$ cat src/rtl/i2c_seq_pkg.sv
// Shared definitions for the I2C configuration sequencer.
//   op_e    : 2-bit opcode held in the top bits of every ROM word
//   state_e : sequencer FSM states
//   OpW/ArgW: header field widths; the header occupies the top HdrW bits of a ROM word
package i2c_seq_pkg;

  localparam int unsigned OpW  = 2;
  localparam int unsigned ArgW = 6;
  localparam int unsigned HdrW = OpW + ArgW;

  typedef enum logic [OpW-1:0] {
    OP_END   = 2'b00,
    OP_WRITE = 2'b01,
    OP_DELAY = 2'b10,
    OP_ILL   = 2'b11
  } op_e;

  typedef enum logic [3:0] {
    StIdle,
    StFetch,
    StDecode,
    StSend,
    StWait,
    StDelay,
    StNext,
    StDone,
    StError
  } state_e;

  // $clog2 that never returns 0, for sizing vectors that must exist even when degenerate.
  function automatic int unsigned clog2_min1(input int unsigned v);
    return (v <= 1) ? 1 : $clog2(v);
  endfunction

endpackage

$ cat src/rtl/i2c_seq_timer.sv
// Loadable down-counter used by the DELAY command.
//   clk_i, rst_n_i : clock, synchronous active-low reset
//   load_i         : load load_val_i (takes priority over dec_i)
//   load_val_i     : value to load
//   dec_i          : decrement by one; saturates at zero
//   zero_o         : counter currently holds zero
module i2c_seq_timer #(
  parameter int unsigned Width = 16
) (
  input  logic             clk_i,
  input  logic             rst_n_i,
  input  logic             load_i,
  input  logic [Width-1:0] load_val_i,
  input  logic             dec_i,
  output logic             zero_o
);

  logic [Width-1:0] cnt_q, cnt_d;

  always_comb begin
    cnt_d = cnt_q;
    if (load_i) begin
      cnt_d = load_val_i;
    end else if (dec_i && (cnt_q != '0)) begin
      cnt_d = cnt_q - Width'(1);
    end
  end

  always_ff @(posedge clk_i) begin
    if (!rst_n_i) begin
      cnt_q <= '0;
    end else begin
      cnt_q <= cnt_d;
    end
  end

  assign zero_o = (cnt_q == '0);

endmodule

$ cat src/rtl/i2c_seq_controller.sv
// Command-driven I2C configuration sequencer. Walks opcode words from an external synchronous
// ROM (one-cycle read latency) and drives a byte-level I2C engine.
//   clk_i, rst_n_i          : clock, synchronous active-low reset
//   start_1cc_i, seq_sel_i  : start pulse and sequence index (accepted in IDLE/DONE/ERROR)
//   busy_o, done_o, error_o : status; done/error are sticky until the next accepted start
//   err_addr_o              : ROM address of the failing command
//   rom_addr_o, rom_data_i  : ROM read port
//   eng_*                   : engine handshake; nbytes/data held from send until done
module i2c_seq_controller
  import i2c_seq_pkg::*;
#(
  parameter int unsigned NBYTES     = 3,
  parameter int unsigned SEQ_AW     = 6,
  parameter int unsigned NSEQ       = 2,
  parameter int unsigned DELAY_UNIT = 1000,
  parameter int unsigned MAX_RETRY  = 3,
  localparam int unsigned DW   = 8 * NBYTES + 8,
  localparam int unsigned SelW = clog2_min1(NSEQ),
  localparam int unsigned AwRaw = SEQ_AW + ((NSEQ > 1) ? $clog2(NSEQ) : 0),
  localparam int unsigned AW   = (AwRaw >= 1) ? AwRaw : 1,
  localparam int unsigned NbW  = clog2_min1(NBYTES + 1),
  localparam int unsigned PW   = 8 * NBYTES
) (
  input  logic            clk_i,
  input  logic            rst_n_i,
  input  logic            start_1cc_i,
  input  logic [SelW-1:0] seq_sel_i,
  output logic            busy_o,
  output logic            done_o,
  output logic            error_o,
  output logic [AW-1:0]   err_addr_o,
  output logic [AW-1:0]   rom_addr_o,
  input  logic [DW-1:0]   rom_data_i,
  output logic            eng_send_o,
  output logic [NbW-1:0]  eng_nbytes_o,
  output logic [PW-1:0]   eng_data_o,
  input  logic            eng_done_i,
  input  logic            eng_nack_i,
  input  logic            eng_ready_i
);

  localparam int unsigned RtW = clog2_min1(MAX_RETRY + 1);
  // Sized for the largest argument so arg*DELAY_UNIT-1 can never overflow.
  localparam int unsigned TW  = clog2_min1(63 * DELAY_UNIT + 1);

  state_e           state_q, state_d;
  logic [AW-1:0]    addr_q, addr_d;
  logic [AW-1:0]    err_addr_q, err_addr_d;
  logic [RtW-1:0]   retry_q, retry_d;
  logic [NbW-1:0]   nbytes_q, nbytes_d;
  logic [PW-1:0]    data_q, data_d;

  op_e              op;
  logic [ArgW-1:0]  arg;
  logic             write_ok;
  logic             last_in_window;
  logic             timer_load, timer_dec, timer_zero;
  logic [TW-1:0]    timer_load_val;

  assign op  = op_e'(rom_data_i[DW-1 -: OpW]);
  assign arg = rom_data_i[DW-OpW-1 -: ArgW];

  assign write_ok       = (arg != '0) && (32'(arg) <= NBYTES);
  assign timer_load_val = TW'(arg) * TW'(DELAY_UNIT) - TW'(1);
  // Sequences must terminate inside their own window; running off the end is an error.
  assign last_in_window = &addr_q[SEQ_AW-1:0];

  i2c_seq_timer #(
    .Width (TW)
  ) u_timer (
    .clk_i      (clk_i),
    .rst_n_i    (rst_n_i),
    .load_i     (timer_load),
    .load_val_i (timer_load_val),
    .dec_i      (timer_dec),
    .zero_o     (timer_zero)
  );

  always_comb begin
    state_d    = state_q;
    addr_d     = addr_q;
    err_addr_d = err_addr_q;
    retry_d    = retry_q;
    nbytes_d   = nbytes_q;
    data_d     = data_q;
    timer_load = 1'b0;
    timer_dec  = 1'b0;
    eng_send_o = 1'b0;

    unique case (state_q)
      StIdle, StDone, StError: begin
        if (start_1cc_i) begin
          state_d = StFetch;
          addr_d  = AW'({seq_sel_i, {SEQ_AW{1'b0}}});
          retry_d = '0;
        end
      end
      StFetch: state_d = StDecode;
      StDecode: begin
        unique case (op)
          OP_END: state_d = StDone;
          OP_WRITE: begin
            if (write_ok) begin
              nbytes_d = NbW'(arg);
              data_d   = rom_data_i[PW-1:0];
              state_d  = StSend;
            end else begin
              err_addr_d = addr_q;
              state_d    = StError;
            end
          end
          OP_DELAY: begin
            if (arg == '0) begin
              state_d = StNext;
            end else begin
              timer_load = 1'b1;
              state_d    = StDelay;
            end
          end
          OP_ILL: begin
            err_addr_d = addr_q;
            state_d    = StError;
          end
          default: state_d = StError;
        endcase
      end
      StSend: begin
        if (eng_ready_i) begin
          eng_send_o = 1'b1;
          state_d    = StWait;
        end
      end
      StWait: begin
        if (eng_done_i) begin
          if (!eng_nack_i) begin
            retry_d = '0;
            state_d = StNext;
          end else if (retry_q < RtW'(MAX_RETRY)) begin
            retry_d = retry_q + RtW'(1);
            state_d = StSend;
          end else begin
            err_addr_d = addr_q;
            state_d    = StError;
          end
        end
      end
      StDelay: begin
        if (timer_zero) begin
          state_d = StNext;
        end else begin
          timer_dec = 1'b1;
        end
      end
      StNext: begin
        if (last_in_window) begin
          err_addr_d = addr_q;
          state_d    = StError;
        end else begin
          addr_d  = addr_q + AW'(1);
          state_d = StFetch;
        end
      end
      default: state_d = StIdle;
    endcase
  end

  always_ff @(posedge clk_i) begin
    if (!rst_n_i) begin
      state_q    <= StIdle;
      addr_q     <= '0;
      err_addr_q <= '0;
      retry_q    <= '0;
      nbytes_q   <= '0;
      data_q     <= '0;
    end else begin
      state_q    <= state_d;
      addr_q     <= addr_d;
      err_addr_q <= err_addr_d;
      retry_q    <= retry_d;
      nbytes_q   <= nbytes_d;
      data_q     <= data_d;
    end
  end

  assign busy_o       = !((state_q == StIdle) || (state_q == StDone) || (state_q == StError));
  assign done_o       = (state_q == StDone);
  assign error_o      = (state_q == StError);
  assign err_addr_o   = err_addr_q;
  assign rom_addr_o   = addr_q;
  assign eng_nbytes_o = nbytes_q;
  assign eng_data_o   = data_q;

endmodule

$ cat config.mk
export PLATFORM = ihp-sg13g2
export DESIGN_NAME = i2c_seq_controller
export DESIGN_NICKNAME = d
export VERILOG_FILES = /design/src/rtl/i2c_seq_pkg.sv /design/src/rtl/i2c_seq_timer.sv /design/src/rtl/i2c_seq_controller.sv
export SDC_FILE = /design/constraint.sdc
export NUM_CORES = 1
export LEC_CHECK = 0
export BUFFER_PORTS_ARGS = -buffer_cell sg13g2_buf_4
export CORE_ASPECT_RATIO = 2
export CORE_MARGIN = 25
export CORE_UTILIZATION = 57
export CTS_CLUSTER_DIAMETER = 150
export DETAILED_ROUTE_END_ITERATION = 8
export PLACE_DENSITY = 0.84
export SETUP_SLACK_MARGIN = 0.3
export SLEW_MARGIN = 20
export SYNTH_ARGS = -nofsm -noshare
export SYNTH_HDL_FRONTEND = slang
export SYNTH_SLANG_ARGS = --single-unit
$ cat constraint.sdc
create_clock -name clk_i -period 1.8 [get_ports clk_i]
set_input_delay 0.09 -clock clk_i [delete_from_list [all_inputs] [get_ports clk_i]]
set_output_delay 0.09 -clock clk_i [all_outputs]
set_load 0.02 [all_outputs]
==> results of run 1 <==
==> flip-flops by register name, indices dropped and copies added, names as in the netlist <==
register	count
eng_data_o	24
u_timer.cnt_q	16
err_addr_o	7
rom_addr_o	7
state_q	4
eng_nbytes_o	2
retry_q	2
==> through the flow <==
step	setup WS, ns	hold WS [ns]	area [um2]	instances
floorplan	0.513	0.219	7540	509
global placement	0.212	0.266	8640	593
detailed placement	0.211	0.276	8640	593
CTS	0.316	0.000338	9460	614
global route	0.264	0.00256	9530	620
finish	0.386	0.0493	9530	620
==> power by group <==
part | switching, mW | internal, mW | total, mW
clock | 0.507 | 1.33 | 1.84
sequential | 0.0332 | 1.92 | 1.96
combinational | 0.283 | 0.236 | 0.519
==> area by class of cell <==
class	instances	area, um2	area share, %
Clock buffer	17	749	7.86
Timing Repair Buffer	130	1600	16.7
Inverter	15	81.6	0.856
Tie cell	62	450	4.72
Clock inverter	2	10.9	0.114
Multi-Input combinational cell	332	3610	37.8
Sequential cell	62	3040	31.9
==> per-layer routing <==
layer | part of all wire [%] | up-vias | routed length, um | track usage (%)
Metal5 | 0 | - | 0 | 0
Metal1 | - | 1902 | - | -
Metal3 | 34 | 168 | 5600 | 9.87
Metal4 | 6.8 | 0 | 1110 | 0.590
Metal2 | 59 | 1669 | 9630 | 25.5
==> cells in the final DEF (no fill, tap or decap), types with 4 or more instances in the layout <==
cell type	synthesis	routed
inv_1	15	17
a21oi_1	32	32
nand3b_1	6	6
and2_1	46	46
nor3_1	16	15
and3_1	6	6
nand4_1	4	4
mux2_1	38	38
nand3_1	10	10
xnor2_1	8	8
dfrbpq_1	62	62
nor4_1	12	11
buf_4	7	85
buf_16	0	16
a21o_1	7	7
xor2_1	4	4
nor2_1	34	34
or2_1	6	6
nand2b_1	7	6
nor2b_1	13	13
tiehi	1	62
o21ai_1	32	32
buf_2	7	5
or3_1	6	6
buf_1	21	37
nand2_1	18	18
a221oi_1	9	9
a22oi_1	6	6
==> cell families (layout without fill, tap and decap cells) <==
| family | after synthesis | after routing | synth area share (%) |
|---|---|---|---|
| buffers and inverters | 53 | 164 | 6.62 |
| flip-flops | 62 | 62 | 42.8 |
| other | 1 | 62 | 0.102 |
| AO/OA/AOI/OAI | 86 | 86 | 12.2 |
| XOR/XNOR | 12 | 12 | 2.45 |
| AND/OR/NAND/NOR | 196 | 196 | 26.1 |
| multiplexers | 38 | 38 | 9.71 |
==> final timing paths <==
kind                    start              to  slack, ns  cells after the start
min reg2reg        retry_q[1]      retry_q[1]       0.31                      2
min            rom_data_i[14]  eng_data_o[14]       0.05                      3
max          u_timer.cnt_q[4]      state_q[2]       0.39                      6
max reg2reg  u_timer.cnt_q[4]      state_q[2]       0.39                      6
==> critical path, cell delays in order (launching register included) <==
cell	delay, ns
dfrbpq_1	0.21
or4_2	0.28
or4_1	0.29
o21ai_1	0.14
buf_2	0.14
nand3_1	0.09
mux2_1	0.15
==> timing repair <==
item / CTS / global route
endpoints found under the setup margin: 31 / 35
resized for setup: 5 / 3
hold buffers: 2 / 1
hold endpoints to repair: 2 / 1
pin swaps: 0 / 3
setup buffers: 0 / 5
==> flow_summary.ini, run 1 <==
[drt]
dr.pass1.iters = 4
wl_per_cell_um = 26.4
drc = 0
via_per_inst = 6.03
postRouteAntennaNets = 0
num_vias = 3739
drt_iter0_markers = 276
wirelength_um = 16300

[critical_path]
required_ns = 1.98
cp-start-kind = flip-flop
worstSetupPathType = flip-flop to flip-flop
arrival_ns = 1.60
cp-end-kind = flip-flop
cp_max_fo = 5

[layout]
final_util_pct = 78.6
diodes = 0
drive_gt1_share_pct = 19.0
nFillCells = 522
nNetsFinal = 659
syn_to_final_growth_pct = 34.3

[power]
ir_drop_uv = 3750
finalPower_mw = 4.31
power_density_mw_per_mm2 = 453
power_leakage_nw = 236

[global_route]
grt_pass1_wl_um = 24500
grt-ovfl-total = 0
grt_usage_pct = 8.54
grt_max_degree = 17
grt_pass1_vias = 3483
antenna_found_initial = 0

[yosys]
synth.most_common_cell = dfrbpq_1
synth_top_area_cell = dfrbpq_1
ys_seq_area_share_pct = 42.8
syn_area_per_cell_um2 = 15.8
ys_ff_latch = 62
yosys-top-cells-area = dfrbpq_1 (43%), mux2_1 (9.7%), and2_1 (5.9%)
ys.flop_type = dfrbpq_1
syn_inst = 448
yosysUniqueCellTypes = 36
synth_top_area_share_pct = 42.8
yosys_warnings = 1
synthesis.area_mm2 = 0.00710
yosys-top-cells-count = dfrbpq_1 (62), and2_1 (46), mux2_1 (38)

[worst_hold_path]
hold_class = input port to flip-flop

[floorplan]
core_mm2 = 0.0121
nWellTaps = 0
ioPinCount = 83
die_area_mm2 = 0.0268
dieWidth_um = 129
die_y_um = 208
initial_core_util_pct = 58.5
fp-row-count = 41

[timing]
tightest_slew_ns = 0.390
drv_fanout = 1
hold_violations = 0
timing.setup.tns_ns = 0
fmax_mhz = 707
fin_crit_ns = 1.41
finalCritPeriodShare_pct = 78.6
rsz0062_at_grt = true
drv_slew = 0
skew_ns = 0.0191
max_slew_margin_pct = 84.4
setup_viol = 0

[place]
gp_routability_congestion = 0.502
hpwl_um = 12600
port_buffers = 82

[clock_tree]
clkTransAtPathRegs_ns = 0.03
cts_tree = done
cts_root_buf = buf_8
clk_latency_ns = 0.30
htreeDepth = 4
clockBufferDepth = 2
cts_sinks = 62
cts_inserted_buffers = 17

[status]
outcome = finished with violations
violations = max-fanout violations

[flow_run]
drv_cap = 0
No activity file was read; power rests on OpenSTA's default activity.
==> run 2, diff against run 1 <==
clock period = 1.5 ns   (was 1.8 ns; I/O delays follow)
==> flow_summary.ini, run 2 (same netlist as run 1, synthesis figures left out) <==
[status]
outcome = finished with violations
violations = max-fanout violations

[layout]
syn_to_final_growth_pct = 48.4
final_common_cell = buf_1
finalInstanceArea_mm2 = 0.0105
multi_input_area_mm2 = 0.00377
nFillCells = 361
regArea_mm2 = 0.00307
drive_gt1_share_pct = 27.0
diodes = 0
nNetsFinal = 735
final_cell_count_no_fill = 696
mostFrequentLayoutCells = buf_1 (91), buf_4 (89), tiehi (62), and2_1 (46), dfrbpq_1 (43)
largest_reg_flops = 24
final_util_pct = 86.9

[timing]
timing.setup.tns_ns = 0
finalCritPeriodShare_pct = 87.3
fmax_mhz = 764
whs_ns = 0.0395
skew_ns = 0.00544
fin_crit_ns = 1.31
setup_slack_ns = 0.190
max_slew_margin_pct = 85.4
rsz0062_at_grt = true
drv_fanout = 1
tightest_slew_ns = 0.366
drv_slew = 0
hold_violations = 0
setup_viol = 0

[drt]
postRouteAntennaNets = 0
num_vias = 4517
wirelength_um = 21200
top_layer_used = Metal5
wl_metal4_um = 2930
wl_metal3_um = 6790
via_per_inst = 6.49
wl_per_cell_um = 30.5
metal2_length_um = 11500
dr.pass1.iters = 4
drc = 0
drt_iter0_markers = 563

[flow_run]
drv_cap = 0

[floorplan]
fp-row-count = 41
die_y_um = 208
dieWidth_um = 129
die_area_mm2 = 0.0268
core_mm2 = 0.0121
initial_core_util_pct = 58.5
ioPinCount = 83
nWellTaps = 0

[place]
gp_routability_congestion = 0.502
port_buffers = 82
place_inst = 596
place_ws_ns = 0.0729
dpl_cell_area_mm2 = 0.00868
hpwl_um = 12900

[clock_tree]
cts_sinks = 62
htreeDepth = 4
clk_latency_ns = 0.29
cts_inserted_buffers = 17
cts_root_buf = buf_8
clockBufferDepth = 2
cts_tree = done
clkTransAtPathRegs_ns = 0.03

[critical_path]
r2r_end = u_timer.cnt_q[7]
crit_end = u_timer.cnt_q[7]
r2r_slack_ns = 0.19
required_ns = 1.67
cp-end-kind = flip-flop
worstSetupPathType = flip-flop to flip-flop
worstReg2RegStart = u_timer.cnt_q[5]
critical_path.startpoint = u_timer.cnt_q[5]
r2r_cells = 7
arrival_ns = 1.48
cp_max_fo = 4
cp-start-kind = flip-flop

[power]
power_leakage_nw = 211
power_density_mw_per_mm2 = 518
ir_drop_uv = 7100
finalPower_mw = 5.46

[global_route]
grt_max_degree = 17
antenna_found_initial = 0
grt-ovfl-total = 0
grt_pass1_wl_um = 27200
grt_usage_pct = 9.45
grt_pass1_vias = 3823

[worst_hold_path]
hold_class = input port to flip-flop
==> run 2: report_power, final <==
group	internal, mW	total [mW]	switching, mW
clock	1.60	2.22	0.628
combinational	0.407	0.878	0.471
sequential	2.32	2.36	0.0409
==> run 2: worst min-delay path by stage <==
stage,start,endpoint,slack (ns),depth (start not counted)
floorplan,start_1cc_i,rom_addr_o[6],0.20,2
global route,rom_data_i[22],eng_data_o[22],0.02,3
detailed placement,rom_data_i[24],u_timer.cnt_q[3],0.28,2
CTS,seq_sel_i,rom_addr_o[6],0.01,3
global placement,rom_data_i[24],u_timer.cnt_q[3],0.28,2
finish,rom_data_i[1],eng_data_o[1],0.04,3
==> run 2: worst max-delay path: stages, from the launching register on <==
cell and delay [ns]:
dfrbpq_1 0.21, or4_2 0.26, nor4_1 0.15, buf_2 0.15, buf_1 0.11, mux2_1 0.18, nor2_1 0.09, nor2_1 0.05
==> run 2: layout make-up <==
cell class / count / area share [%]
multi-input cells: 332 / 35.8
flip-flops and latches: 62 / 29.2
repair buffers: 206 / 22.8
clock buffers: 17 / 7.11
tie cells: 62 / 4.27
inverters: 15 / 0.775
clock inverters: 2 / 0.103
==> run 2: layer usage <==
layer | GRT usage (%) | up-vias
Metal3 | 10.7 | 386
Metal4 | 0.677 | 13
Metal5 | 0 | -
Metal2 | 28.5 | 2065
Metal1 | - | 2053
==> run 2: repair_timing <==
item / 4_1_cts / 5_1_grt
endpoints found under the hold margin: 2 / 0
gates resized for setup: 34 / 50
hold buffers: 2 / 0
pin swaps: 22 / 30
endpoints found under the setup margin: 60 / 63
setup buffers: 41 / 38
==> run 3, diff against run 2 <==
CORE_UTILIZATION = 51   (was 57)
MAX_ROUTING_LAYER = Metal4   (was default)
PLACE_DENSITY = 0.79   (was 0.84)
clock period = 1.2 ns   (was 1.5 ns; I/O delays follow)
==> flow_summary.ini, run 3 (same netlist as run 1, synthesis figures left out) <==
[status]
outcome = finished with violations
violations = max-fanout violations, negative setup slack

[critical_path]
worst-path-buf-inv = 1
cp_max_fo = 5
critical_path.startpoint = u_timer.cnt_q[3]
worstSetupPathType = flip-flop to flip-flop
path_cells = or4_2 > or4_1 > o21ai_1 > buf_2 > nand3_1 > mux2_1
worstReg2RegStart = u_timer.cnt_q[3]
cp-start-kind = flip-flop
arrival_ns = 1.53
cp-end-kind = flip-flop
crit_family = simple AND/OR/NAND/NOR gates
crit_path_top_delay_cell = or4_2
max_stage_delay_ns = 0.27
required_ns = 1.38

[drt]
wirelength_um = 21600
drt_iter0_markers = 461
via_per_inst = 6.14
dr.pass1.iters = 5
wl_per_cell_um = 29.3
drc = 0
postRouteAntennaNets = 0
num_vias = 4537

[timing]
tightest_slew_ns = 0.273
rsz0062_at_grt = true
drv_fanout = 1
hold_violations = 0
skew_ns = 0.0159
setup_slack_ns = -0.143
setup_viol = 63
max_slew_margin_pct = 89.1
fmax_mhz = 745
fin_crit_ns = 1.34
drv_slew = 0
finalCritPeriodShare_pct = 112

[global_route]
grt_pass1_wl_um = 29800
grt_usage_pct = 12.9
grt_pass1_vias = 4194
grt.metal2_usage_pct = 27.9
use_metal4_pct = 1.01
grt-ovfl-total = 0
antenna_found_initial = 0
grt_max_degree = 17
use_metal3_pct = 10.5
top_usage_layer = Metal2

[place]
hpwl_um = 14000
gp_routability_congestion = 0.651
place_ws_ns = -0.0342
port_buffers = 82

[clock_tree]
clockBufferDepth = 2
clkTransAtPathRegs_ns = 0.03
cts_sinks = 62
cts_inserted_buffers = 17
clk_latency_ns = 0.31
cts_root_buf = buf_8
cts_tree = done
htreeDepth = 4

[power]
power_density_mw_per_mm2 = 638
finalPower_mw = 7.28
power_leakage_nw = 247
ir_drop_uv = 9190

[worst_hold_path]
hold_class = input port to flip-flop
worstHoldStart = rom_data_i[7]

[layout]
final_common_cell = buf_1
final_util_pct = 85.0
largest_reg_flops = 24
nNetsFinal = 766
diodes = 0
mostFrequentLayoutCells = buf_1 (108), buf_4 (83), tiehi (62), dfrbpq_1 (56), and2_1 (46)
nFillCells = 450
drive_gt1_share_pct = 29.0
syn_to_final_growth_pct = 60.8

[floorplan]
dieWidth_um = 133
nWellTaps = 0
core_mm2 = 0.0134
die_area_mm2 = 0.0289
initial_core_util_pct = 52.9
fp-row-count = 43
die_y_um = 217
ioPinCount = 83

[flow_run]
drv_cap = 0
run 3: final cells by class:
| type | count | area, um2 | share of cell area, % |
|---|---|---|---|
| clock inverters | 2 | 10.9 | 0.0954 |
| inverters | 15 | 85.3 | 0.747 |
| clock buffers | 29 | 836 | 7.33 |
| tie cells | 62 | 450 | 3.94 |
| flip-flops and latches | 62 | 3050 | 26.7 |
| repair buffers | 237 | 3150 | 27.6 |
| multi-input cells | 332 | 3840 | 33.6 |
run 3: per-layer routing:
layer   wire [um]  part of all wire [%]
Metal5          0                     0
Metal4       2820                    13
Metal3       6880                    32
Metal2      11900                    55
run 3: power by group:
part | internal [mW] | total [mW] | switching [mW]
clock network | 2.11 | 2.92 | 0.814
registers | 2.89 | 2.92 | 0.0361
logic | 0.746 | 1.43 | 0.685
total | 5.74 | 7.28 | 1.54
run 3: worst paths after layout:
kind / depth (start not counted) / endpoint / slack (ns)
worst max-delay path: 6 / state_q[2] / -0.14
worst min-delay path: 3 / eng_data_o[7] / 0.02
worst max register to register: 6 / state_q[2] / -0.14
worst min register to register: 2 / retry_q[1] / 0.35
run 3: stage by stage:
step                area (um2)  std cells  setup TNS (ns)  hold WS, ns
finish                   11400        739           -4.96       0.0193
global route             11400        739           -9.27    -0.000905
CTS                      10800        714           -1.26       0.0146
detailed placement        9270        653          -0.483        0.278
global placement          9270        653         -0.0514        0.279
floorplan                 7820        509          -0.197        0.189
run 3: repair_timing:
action                                  in CTS  in global routing
cloned                                       0                  0
endpoints found under the setup margin      66                 67
setup buffers                               28                 25
hold endpoints to repair                     1                  0
gates resized for setup                     64                 53
hold buffers                                 2                  0
pin swaps                                   38                 35
run 3: worst min-delay path: cells and delay by family:
family        cells  cell delay, ns
mux               1            0.10
simple gates      1            0.07
buf+inv           1            0.06
